<file path="config.mk">
export PLATFORM = asap7
export DESIGN_NAME = product_accumulator
export DESIGN_NICKNAME = d
export VERILOG_FILES = /design/src/rtl/product_accumulator.sv
export SDC_FILE = /design/constraint.sdc
export NUM_CORES = 1
export LEC_CHECK = 0
export BUFFER_PORTS_ARGS = -buffer_cell BUFx4_ASAP7_75t_R
export CAP_MARGIN = 20
export CORE_UTILIZATION = 45
export CORNER = BC
export DETAILED_ROUTE_END_ITERATION = 10
export PLACE_DENSITY_LB_ADDON = 0.05
export SETUP_SLACK_MARGIN = 40.0
export SLEW_MARGIN = 40
export SYNTH_ARGS = -nofsm -noshare
export SYNTH_HDL_FRONTEND = slang
export SYNTH_SLANG_ARGS = --single-unit
</file>
<file path="constraint.sdc">
# times in ps, capacitances in fF
create_clock -name clk -period 500 [get_ports clk]
set_input_delay 75 -clock clk [delete_from_list [all_inputs] [get_ports clk]]
set_output_delay 75 -clock clk [all_outputs]
set_load 2 [all_outputs]
</file>
<file path="src/rtl/product_accumulator.sv">
// Multiply-accumulate back end: sums a burst of unsigned products behind a
// valid/ready input and presents the registered total on a valid/ready output.
module product_accumulator #(
  parameter int PROD_W = 8,
  parameter int ACC_W  = 16,
  parameter int CNT_W  = 4
) (
  input  logic              clk,
  input  logic              rst_n,
  input  logic              ena,
  input  logic              clear,
  input  logic [CNT_W-1:0]  burst_len,
  input  logic              in_valid,
  output logic              in_ready,
  input  logic [PROD_W-1:0] in_prod,
  output logic              out_valid,
  input  logic              out_ready,
  output logic [ACC_W-1:0]  out_acc,
  output logic              out_ovf,
  output logic              busy
);

  typedef enum logic [1:0] {
    IDLE  = 2'd0,
    ACCUM = 2'd1,
    HOLD  = 2'd2
  } state_t;

  state_t            state_reg, state_next;
  logic [ACC_W-1:0]  acc_reg, acc_next;
  logic [CNT_W-1:0]  cnt_reg, cnt_next;
  logic [CNT_W-1:0]  len_reg, len_next;
  logic              ovf_reg, ovf_next;
  logic [ACC_W-1:0]  out_acc_reg, out_acc_next;
  logic              out_ovf_reg, out_ovf_next;

  logic              in_xfer;
  logic              out_xfer;
  logic [ACC_W-1:0]  prod_ext;
  logic [ACC_W:0]    sum_ext;
  logic [CNT_W-1:0]  first_len;
  logic [CNT_W-1:0]  cnt_inc;

  assign in_ready  = ena & (state_reg != HOLD);
  assign out_valid = (state_reg == HOLD);
  assign busy      = (state_reg != IDLE);
  assign out_acc   = out_acc_reg;
  assign out_ovf   = out_ovf_reg;

  // ena gates both handshakes so nothing transfers while the tile is frozen
  assign in_xfer   = in_valid & in_ready;
  assign out_xfer  = out_valid & out_ready & ena;

  assign prod_ext  = ACC_W'(in_prod);
  assign sum_ext   = {1'b0, acc_reg} + {1'b0, prod_ext};
  assign first_len = (burst_len == '0) ? CNT_W'(1) : burst_len;
  assign cnt_inc   = cnt_reg + CNT_W'(1);

  always_comb begin
    state_next   = state_reg;
    acc_next     = acc_reg;
    cnt_next     = cnt_reg;
    len_next     = len_reg;
    ovf_next     = ovf_reg;
    out_acc_next = out_acc_reg;
    out_ovf_next = out_ovf_reg;

    if (clear) begin
      state_next   = IDLE;
      acc_next     = '0;
      cnt_next     = '0;
      len_next     = '0;
      ovf_next     = 1'b0;
      out_acc_next = '0;
      out_ovf_next = 1'b0;
    end else begin
      case (state_reg)
        IDLE: begin
          if (in_xfer) begin
            len_next = first_len;
            acc_next = prod_ext;
            cnt_next = CNT_W'(1);
            ovf_next = 1'b0;
            if (first_len == CNT_W'(1)) begin
              state_next   = HOLD;
              out_acc_next = prod_ext;
              out_ovf_next = 1'b0;
            end else begin
              state_next = ACCUM;
            end
          end
        end
        ACCUM: begin
          if (in_xfer) begin
            acc_next = sum_ext[ACC_W-1:0];
            ovf_next = ovf_reg | sum_ext[ACC_W];
            cnt_next = cnt_inc;
            // Result registers load on HOLD entry so the last product is included
            if (cnt_inc == len_reg) begin
              state_next   = HOLD;
              out_acc_next = sum_ext[ACC_W-1:0];
              out_ovf_next = ovf_reg | sum_ext[ACC_W];
            end
          end
        end
        HOLD: begin
          if (out_xfer) begin
            state_next = IDLE;
          end
        end
        default: begin
          state_next = IDLE;
        end
      endcase
    end
  end

  always_ff @(posedge clk or negedge rst_n) begin
    if (!rst_n) begin
      state_reg   <= IDLE;
      acc_reg     <= '0;
      cnt_reg     <= '0;
      len_reg     <= '0;
      ovf_reg     <= 1'b0;
      out_acc_reg <= '0;
      out_ovf_reg <= 1'b0;
    end else if (ena) begin
      state_reg   <= state_next;
      acc_reg     <= acc_next;
      cnt_reg     <= cnt_next;
      len_reg     <= len_next;
      ovf_reg     <= ovf_next;
      out_acc_reg <= out_acc_next;
      out_ovf_reg <= out_ovf_next;
    end
  end

endmodule

</file>
==> metrics.txt, run 1 <==
power consumption=572 uW; Die H=around 12 microns; via count=about 3,200; CP startpoint kind=flip-flop; Initial Utilization=46.9%; largest net degree at the start of global routing=45; vias in the first global route=approximately 3,000; post-CTS sizing=0; final hold slack=~35 ps; core area=97.1 sq um; drc violations=0; critical path endpoint category=flip-flop; Worst path most repeated cell=INVx1; Post-CTS Setup Inserts=0; CP arrival=359 ps; final cell count without fillers=486; period utilisation layout=65.9%; WL M3=421 microns; top cell type's share of synthesized area=a little over a third; worst vdd ir=~3.4 mV; max_slew headroom=66.4%; Final Skew=4.73 ps; Leak=0.0277 uW; clock network fraction of total power=between 10% and 20%; net load switching power=232 uW; CP Max Fanout=20; Reg clk slew, reported paths=31 ps; post-synthesis cell count=341; CP Class=reg2reg; CP Data Required Time=529 ps; M2 Wirelength=around 400 microns; min Tclk post-route=about 330 ps; clock buffer count from CTS=5; DR iter-0 viols=47; Slew Limit Fails=0; GRT Total Usage=7.73%; final setup TNS=0 ps; Final ANT Viol Nets=0; most common cell after layout, fill and taps aside=INVx1; drt wl/cell=approximately 1.9 microns; GRT Residual Overflow=0; Post-DP HPWL=a little under 700 microns; most frequent cells in the layout=INVx1, DFFASRHQNx1, TIEHIx1; clk root buf=BUFx2; io pins=38; synth top area cells=DFFASRHQNx1, AO21x1, XNOR2x2, AND2x2, INVx1; Hold Buf Count CTS=0; die area=145 sq um; CP peak stage delay=between 70 and 80 ps; worst path cell trace=INVx1 -> OR3x1 -> OA211x2 -> OAI21x1 -> INVx1 -> AND5x1 -> AO221x2; H-tree levels=2; status=finished, final reports clean; area grow syn2layout=16.2%; mapped cell area=about 46 sq um; port bufs=37; power density over the cells=10,800 nW/um^2; Worst Reg-to-Reg Cells=7; Yosys Warn Count=1; Final setup viols=0; Distinct cells, synth=44; Worst Tran Pin Value=roughly 110 ps; #FFs+latches synth=between 40 and 50; RSZ-0062 raised after global routing=false; Hold Path Class=in2async; Worst path top cell family by delay=compound AO/OA/AOI/OAI gates; FILL cells=563; fin util=54.5%; Syn Area/Cell=0.134 sq um; Internal=340 uW; part of the power in registers=30.1%; critical path's slowest cell=DFFASRHQNx1; dominant cell type by area after synthesis=DFFASRHQNx1; gp weighted congestion=between 0.5 and 0.6; Achievable Freq=3030 MHz; Gate power share=54.3%; dpl cells=between 400 and 500; layout cell share with drive strength beyond 1=between 30 and 40%; CTS tree=built; latest clock arrival within the worst-skew pair=42 ps; first-pass GRT wire length=approximately 1500 microns; M4 wire length=60 microns; drt pass-1 iters=4; Max clock buf depth=2; Clock Sinks=44; width of the die=12.1 microns; sw frac=40.6%; sequential cell area fraction in the yosys report=roughly 37%; stages on the worst setup path=7; Post-layout nets=432; antenna cell count=0; via-per-instance ratio=approximately 6.7; Hold Fails Final Rpt=0; WP buf/inv=2; final WL=904 microns; Max Cap Viol=0; row count=36
-- stage by stage --
step	cell area, sq um	setup slack [ps]
final	52.9	170
after detailed placement	52.0	167
after floorplan	47.4	230
after global placement	52.0	172
after global routing	52.9	158
after CTS	52.9	171
-- power by group through the flow --
| stage | Clock, uW | Combinational [uW] | Sequential, uW |
|---|---|---|---|
| final | 89.5 | 311 | 172 |
| after global routing | 94.1 | 325 | 174 |
| after CTS | 90.8 | 312 | 172 |
| after detailed placement | 0 | 311 | 175 |
| after global placement | 0 | 310 | 175 |
| after floorplan | 0 | 267 | 165 |
-- cell usage after synthesis (all sizes together) --
master      n
AND4        4
AOI21       7
OR4         5
AO22        8
AO211       1
AO31        1
AND5        4
NOR3        1
OA21       11
AO21       42
BUF        15
AO222       1
FA          1
TIEHI       1
XNOR2      20
OA221       1
OAI21       7
AOI22       1
INV        49
DFFASRHQN  44
MAJ         4
NOR2        8
AND2       30
OA31        2
OA211       7
AO32        2
NAND3       3
OR2         2
AND3       19
OR3        10
NAND2      21
OA222       1
XOR2        2
AO221       3
OAI22       3
-- per-layer routing --
| layer | vias up | share of wire (%) | GRT usage (%) |
|---|---|---|---|
| M3 | 149 | 47 | 14.8 |
| M5 | 0 | 2.1 | 1.74 |
| M7 | - | 0 | 0 |
| M4 | 21 | 6.6 | 1.95 |
| M6 | 0 | 0 | 0 |
| M1 | 1259 | - | - |
| M2 | 1819 | 44 | 19.2 |
-- path summary, 6_finish.rpt --
| path | start | to | slack, ps |
|---|---|---|---|
| hold reg to reg | cnt_reg[3] | cnt_reg[3] | 47 |
| hold / removal | rst_n | acc_reg[1] | 35 |
| min in group clk | cnt_reg[3] | cnt_reg[3] | 47 |
| setup reg to reg | state_reg[1] | out_acc[7] | 170 |
| max in group asynchronous | rst_n | acc_reg[6] | 429 |
| setup / recovery | state_reg[1] | out_acc[7] | 170 |
-- area by class of cell --
class	count	area, sq um	area share (%)
inverters	49	2.23	4.22
well taps	72	2.10	3.97
flip-flops and latches	44	16.7	31.5
repair buffers	37	3.78	7.14
tie cells	44	1.92	3.64
multi-input cells	232	25.3	47.8
clock inverters	1	0.102	0.193
clock buffers	7	0.831	1.57
-- cell families after synthesis --
family          count (synthesis)  share of synthesized area [%]
compound gates                 98                           24.3
xor+xnor                       22                           7.78
fa+ha+maj                       5                           1.60
buf+inv                        64                           7.78
flops                          44                           36.6
other cells                     1                         0.0961
simple gates                  107                           21.8
-- worst register-to-register path: stages, from the launching register on --
cell         delay, ps
DFFASRHQNx1         78
INVx1               24
OR3x1               31
OA211x2             31
OAI21x1             38
INVx1               62
AND5x1              37
AO221x2             17
Note: power is estimated with default switching activity, not from simulation.
==> run 2: changes to the inputs <==
Settings changed: ABC_AREA from default to 1.
Clock period 500 ps to 300 ps, I/O delays scaled along.
==> metrics.txt, run 2 <==
status=finished, final reports clean; antenna cell count=0; gp weighted congestion=between 0.5 and 0.6; top cells by count, synth=INVx1, NAND2x1, DFFASRHQNx1, AOI21x1, NOR2x1; Distinct cells, synth=32; Hold Path Class=in2async; clk root buf=BUFx2; Clock Sinks=44; layout cell share with drive strength beyond 1=26.8%; clock buffer count from CTS=5; width of the die=12.5 microns; Hold Fails Final Rpt=0; Initial Utilization=46.4%; Yosys Warn Count=1; Hold Buf Count CTS=0; top cell type's share of synthesized area=33.4%; io pins=38; Synth Flop Type=DFFASRHQNx1; Final Skew=roughly 4.7 ps; worst vdd ir=approximately 8.1 mV; GRT Total Usage=under 10%; clock network fraction of total power=7.1%; sequential cell area fraction in the yosys report=between 30% and 40%; latest clock arrival within the worst-skew pair=about 43 ps; min Tclk post-route=246 ps; largest net degree at the start of global routing=45; mapped cell area=49.9 sq um; GRT Residual Overflow=0; drt wl/cell=1.67 microns; synth top area cells=DFFASRHQNx1, AOI21x1, NAND2x1, NOR2x1, OAI21x1; FILL cells=around 630; Worst Tran Pin Value=~100 ps; critical path's slowest cell=DFFASRHQNx1; power consumption=1700 uW; Final ANT Viol Nets=0; CP Class=reg2reg; final setup TNS=0 ps; net load switching power=796 uW; Post-synth ARST share=100%; period utilisation layout=82.2%; count leader, synth=INVx1; M4 wire length=51 microns; Slew Limit Fails=0; Reg clk slew, reported paths=~33 ps; max_slew headroom=between 60% and 70%; Leak=between 0.03 and 0.04 uW; worst path cell trace=NOR2x1 -> XOR2x2 -> XOR2x2 -> INVx1 -> NOR2x1 -> AOI21x1 -> NOR2x2 -> BUFx6f -> NAND2x1 -> NAND2x1; worst reg2reg path endpoint=out_acc[0]; #FFs+latches synth=44; Die H=roughly 13 microns; Final setup viols=0; sw frac=46.9%; reg2reg setup slack=roughly 54 ps; drt pass-1 iters=3; post-route setup slack=around 54 ps; via count=~3,400; RSZ-0062 raised after global routing=false; CP startpoint kind=flip-flop; CP Data Required Time=between 300 and 400 ps; Gate power share=66.2%; port bufs=37; Worst Reg-to-Reg Cells=10; CP peak stage delay=62 ps; top sig layer=M5; vias in the first global route=3,222; Post-DP HPWL=approximately 730 microns; post-synthesis cell count=around 400; DR iter-0 viols=68; CP arrival=275 ps; die area=157 sq um; area grow syn2layout=18.0%; pre-CTS setup slack=39.0 ps; critical path endpoint category=flip-flop; row count=38; part of the power in registers=26.7%; Achievable Freq=4060 MHz; drc violations=0; Post-layout nets=between 500 and 600; CP Max Fanout=6; most frequent cells in the layout=INVx1, NAND2x1, DFFASRHQNx1, TIEHIx1, AOI21x1; dominant cell type by area after synthesis=DFFASRHQNx1; most common cell after layout, fill and taps aside=INVx1; first-pass GRT wire length=~1500 microns; final WL=936 microns; Syn Area/Cell=0.127 sq um; Internal=899 uW; H-tree levels=2; Max Cap Viol=0; core area=107 sq um; via-per-instance ratio=between 6 and 7; CTS tree=built; r2r startpoint=cnt_reg[0]; power density over the cells=~29,000 nW/um^2; post-CTS sizing=0; WL M3=474 microns; M2 Wirelength=between 300 and 400 microns; Max clock buf depth=2
run 2: metrics by stage:
stage | instance area [sq um] | instances | util, % | hold WS [ps]
final | 58.9 | 561 | 54.8 | 5.01
after global placement | 57.0 | 541 | 53.0 | 44.7
after global routing | 58.9 | 561 | 54.8 | 4.52
after detailed placement | 57.0 | 541 | 53.0 | 44.9
after floorplan | 51.8 | 437 | - | 28.1
after CTS | 58.0 | 553 | 54.0 | 8.94
run 2: area by class of cell:
type                            count  area [sq um]  share of cell area (%)
Tap cell                           76          2.22                    3.77
Timing Repair Buffer               53          5.29                    8.99
Clock buffer                        6         0.539                   0.917
Clock inverter                      2         0.175                   0.297
Sequential cell                    44          16.7                    28.3
Multi-Input combinational cell    270          29.0                    49.2
Tie cell                           44          1.92                    3.27
Inverter                           66          3.08                    5.23
run 2: how the worst max path moves through the flow:
stage,cells after the start,startpoint,endpoint
floorplan,11,state_reg[0],out_acc[3]
global placement,11,state_reg[0],out_acc[3]
detailed placement,11,state_reg[0],out_acc[4]
CTS,9,cnt_reg[0],out_acc[0]
global route,11,state_reg[0],out_acc[3]
finish,10,cnt_reg[0],out_acc[0]
run 2: logic make-up after synthesis:
kind of cell,share of synthesized area (%)
other,0.0877
buffers and inverters,8.45
adder cells (fa/ha/maj),0.409
AO/OA/AOI/OAI,23.2
flip-flops,33.4
AND/OR/NAND/NOR,26.0
XOR/XNOR,8.36
run 2: power by group through the flow:
| stage | Clock (uW) | Sequential [uW] | Combinational, uW |
|---|---|---|---|
| after CTS | 125 | 453 | 1090 |
| after global routing | 130 | 461 | 1180 |
| after global placement | 0 | 464 | 1060 |
| after floorplan | 0 | 434 | 941 |
| after detailed placement | 0 | 464 | 1070 |
| final | 121 | 452 | 1120 |
run 2: repair_timing:
| item | CTS | global route |
|---|---|---|
| pin swaps | 0 | 3 |
| setup buffers | 4 | 8 |
| hold endpoints to repair | 0 | 0 |
| endpoints found under the setup margin | 5 | 12 |
run 2: routing by layer:
layer	global-route usage, %	vias to the layer above
M1	-	1368
M2	17.8	1893
M3	16.3	114
M4	1.93	24
M5	1.97	0
M6	0	0
M7	0	-
run 2: critical path: cells and delay by family, from the launching register on:
kind / cells / cell delay (ps)
buffers and inverters: 2 / 24
xor gates and xnor gates: 2 / 56
and+or+nand+nor: 5 / 63
AOI/OAI and AO/OA: 1 / 23
DFF: 1 / 62
==> run 3: changes to the inputs <==
Settings changed: ABC_AREA 1 to 0.
Clock period 300 ps to 230 ps, I/O delays scaled along.
==> metrics.txt, run 3 (synthesis results as in run 1) <==
failing checks=negative setup slack; final WL=976 microns; Die H=12.1 microns; Leak=0.0350 uW; worst path cell trace=INVx2 -> AND2x4 -> FAx1 -> INVx1 -> MAJx2 -> MAJx2 -> AO21x2 -> NAND2x1 -> XNOR2x2 -> AO31x2; critical path's slowest cell=DFFASRHQNx1; min Tclk post-route=around 240 ps; clock buffer count from CTS=5; worst vdd ir=9.45 mV; max_slew headroom=71.4%; Hold Buf Count CTS=0; largest net degree at the start of global routing=45; via-per-instance ratio=between 6 and 7; CP startpoint kind=flip-flop; Achievable Freq=4100 MHz; Post-Layout Inst Area=60.0 sq um; Final setup viols=17; period utilisation layout=106%; CP Class=reg2reg; drt pass-1 iters=4; dpl cells=513; Final ANT Viol Nets=0; Slew Limit Fails=0; most common cell after layout, fill and taps aside=BUFx3; GRT Residual Overflow=0; Reg clk slew, reported paths=roughly 33 ps; width of the die=12.1 microns; DR iter-0 viols=78; critical path endpoint category=flip-flop; Post-layout nets=494; CP arrival=276 ps; first-pass GRT wire length=~1600 microns; H-tree levels=2; Final Skew=between 6 and 7 ps; CP Max Fanout=6; power density over the cells=24,100 nW/um^2; placed inst area=between 50 and 60 sq um; Max Cap Viol=0; clk root buf=BUFx2; GRT Total Usage=8.10%; via count=3,509; power consumption=between 1000 and 1500 uW; most frequent cells in the layout=BUFx3, DFFASRHQNx1, TIEHIx1; Clock Sinks=44; CP peak stage delay=around 50 ps; pre-CTS setup slack=-17.8 ps; antenna cell count=0; port bufs=37; final cell count without fillers=roughly 550; drt wl/cell=between 1.5 and 2 microns; CTS tree=built; Post-DP HPWL=689 microns; core area=97.1 sq um; Max clock buf depth=2; area grow syn2layout=31.7%; latest clock arrival within the worst-skew pair=44 ps; row count=36; Worst path most repeated cell=MAJx2; Hold Path Class=in2async; post-route setup slack=-13.7 ps; Hold Fails Final Rpt=0; io pins=38; fin util=61.7%; status=complete, but fails checks; Worst Tran Pin Value=91.7 ps; die area=145 sq um; vias in the first global route=3,248; gp weighted congestion=0.579; CP Data Required Time=between 200 and 300 ps; drc violations=0; RSZ-0062 raised after global routing=true; Initial Utilization=46.9%; layout cell share with drive strength beyond 1=44.1%
run 3: cell types whose count changed in the layout (fill, tap and decap cells not counted), sizes merged, moves of 8 or more:
cell   change
BUF       +44
NOR2      -37
AOI21     -36
NAND2     -29
AO21      +22
OAI21     -22
XOR2      -17
INV       -16
XNOR2     +13
OR3       +10
AND2       +9
AND3       +8
AO22       +8
run 3: report_power, final:
group	internal, uW	switching [uW]	total, uW	leakage (uW)
registers	302	53.0	355	0.00465
logic	523	416	939	0.0300
clock network	39.5	108	147	0.000413
total	865	577	1440	0.0350
run 3: per-layer routing:
layer	global-route usage [%]	vias up	routed length [microns]
M4	2.09	15	89
M2	19.5	1933	391
M6	0	0	0
M7	0	-	0
M3	16.3	176	479
M5	1.49	0	16
M1	-	1385	-
run 3: stage by stage:
stage	hold slack (ps)	TNS [ps]
2_1_floorplan	17.6	-163
5_1_grt	0.732	-274
4_1_cts	2.45	-146
6_report	0.872	-153
3_5_place_dp	46.6	-219
3_3_place_gp	46.7	-186
run 3: worst max-delay path, delay by kind of cell (launching register included):
family                   cells  cell delay (ps)
XOR/XNOR                     1               25
flip-flops                   1               50
AND/OR/NAND/NOR              2               33
adder cells (fa/ha/maj)      3               63
AO/OA/AOI/OAI                2               42
buffers and inverters        2               19
run 3: final timing paths:
kind / startpoint / end / slack (ps) / cells after the start
setup reg to reg: acc_reg[0] / out_acc[10] / -14 / 10
max in group asynchronous: rst_n / len_reg[2] / 202 / 1
hold reg to reg: out_acc[15] / out_acc[15] / 47 / 2
min in group clk: clear / state_reg[1] / 8 / 2
setup / recovery: acc_reg[0] / out_acc[10] / -14 / 10
hold / removal: rst_n / out_acc[2] / 0.9 / 1
run 3: cell type report:
cell class	instances	area, sq um
Timing Repair Buffer	98	9.97
Tap cell	72	2.10
Tie cell	44	1.92
Inverter	49	2.27
Sequential cell	44	16.7
Clock buffer	5	0.365
Fill cell	554	37.1
Multi-Input combinational cell	233	26.4
Clock inverter	3	0.262
run 3: repair_timing:
item	CTS	global route
setup buffers	15	9
endpoints found under the setup margin	38	39
gates resized for setup	27	13
pin swaps	30	16
cloned	3	0
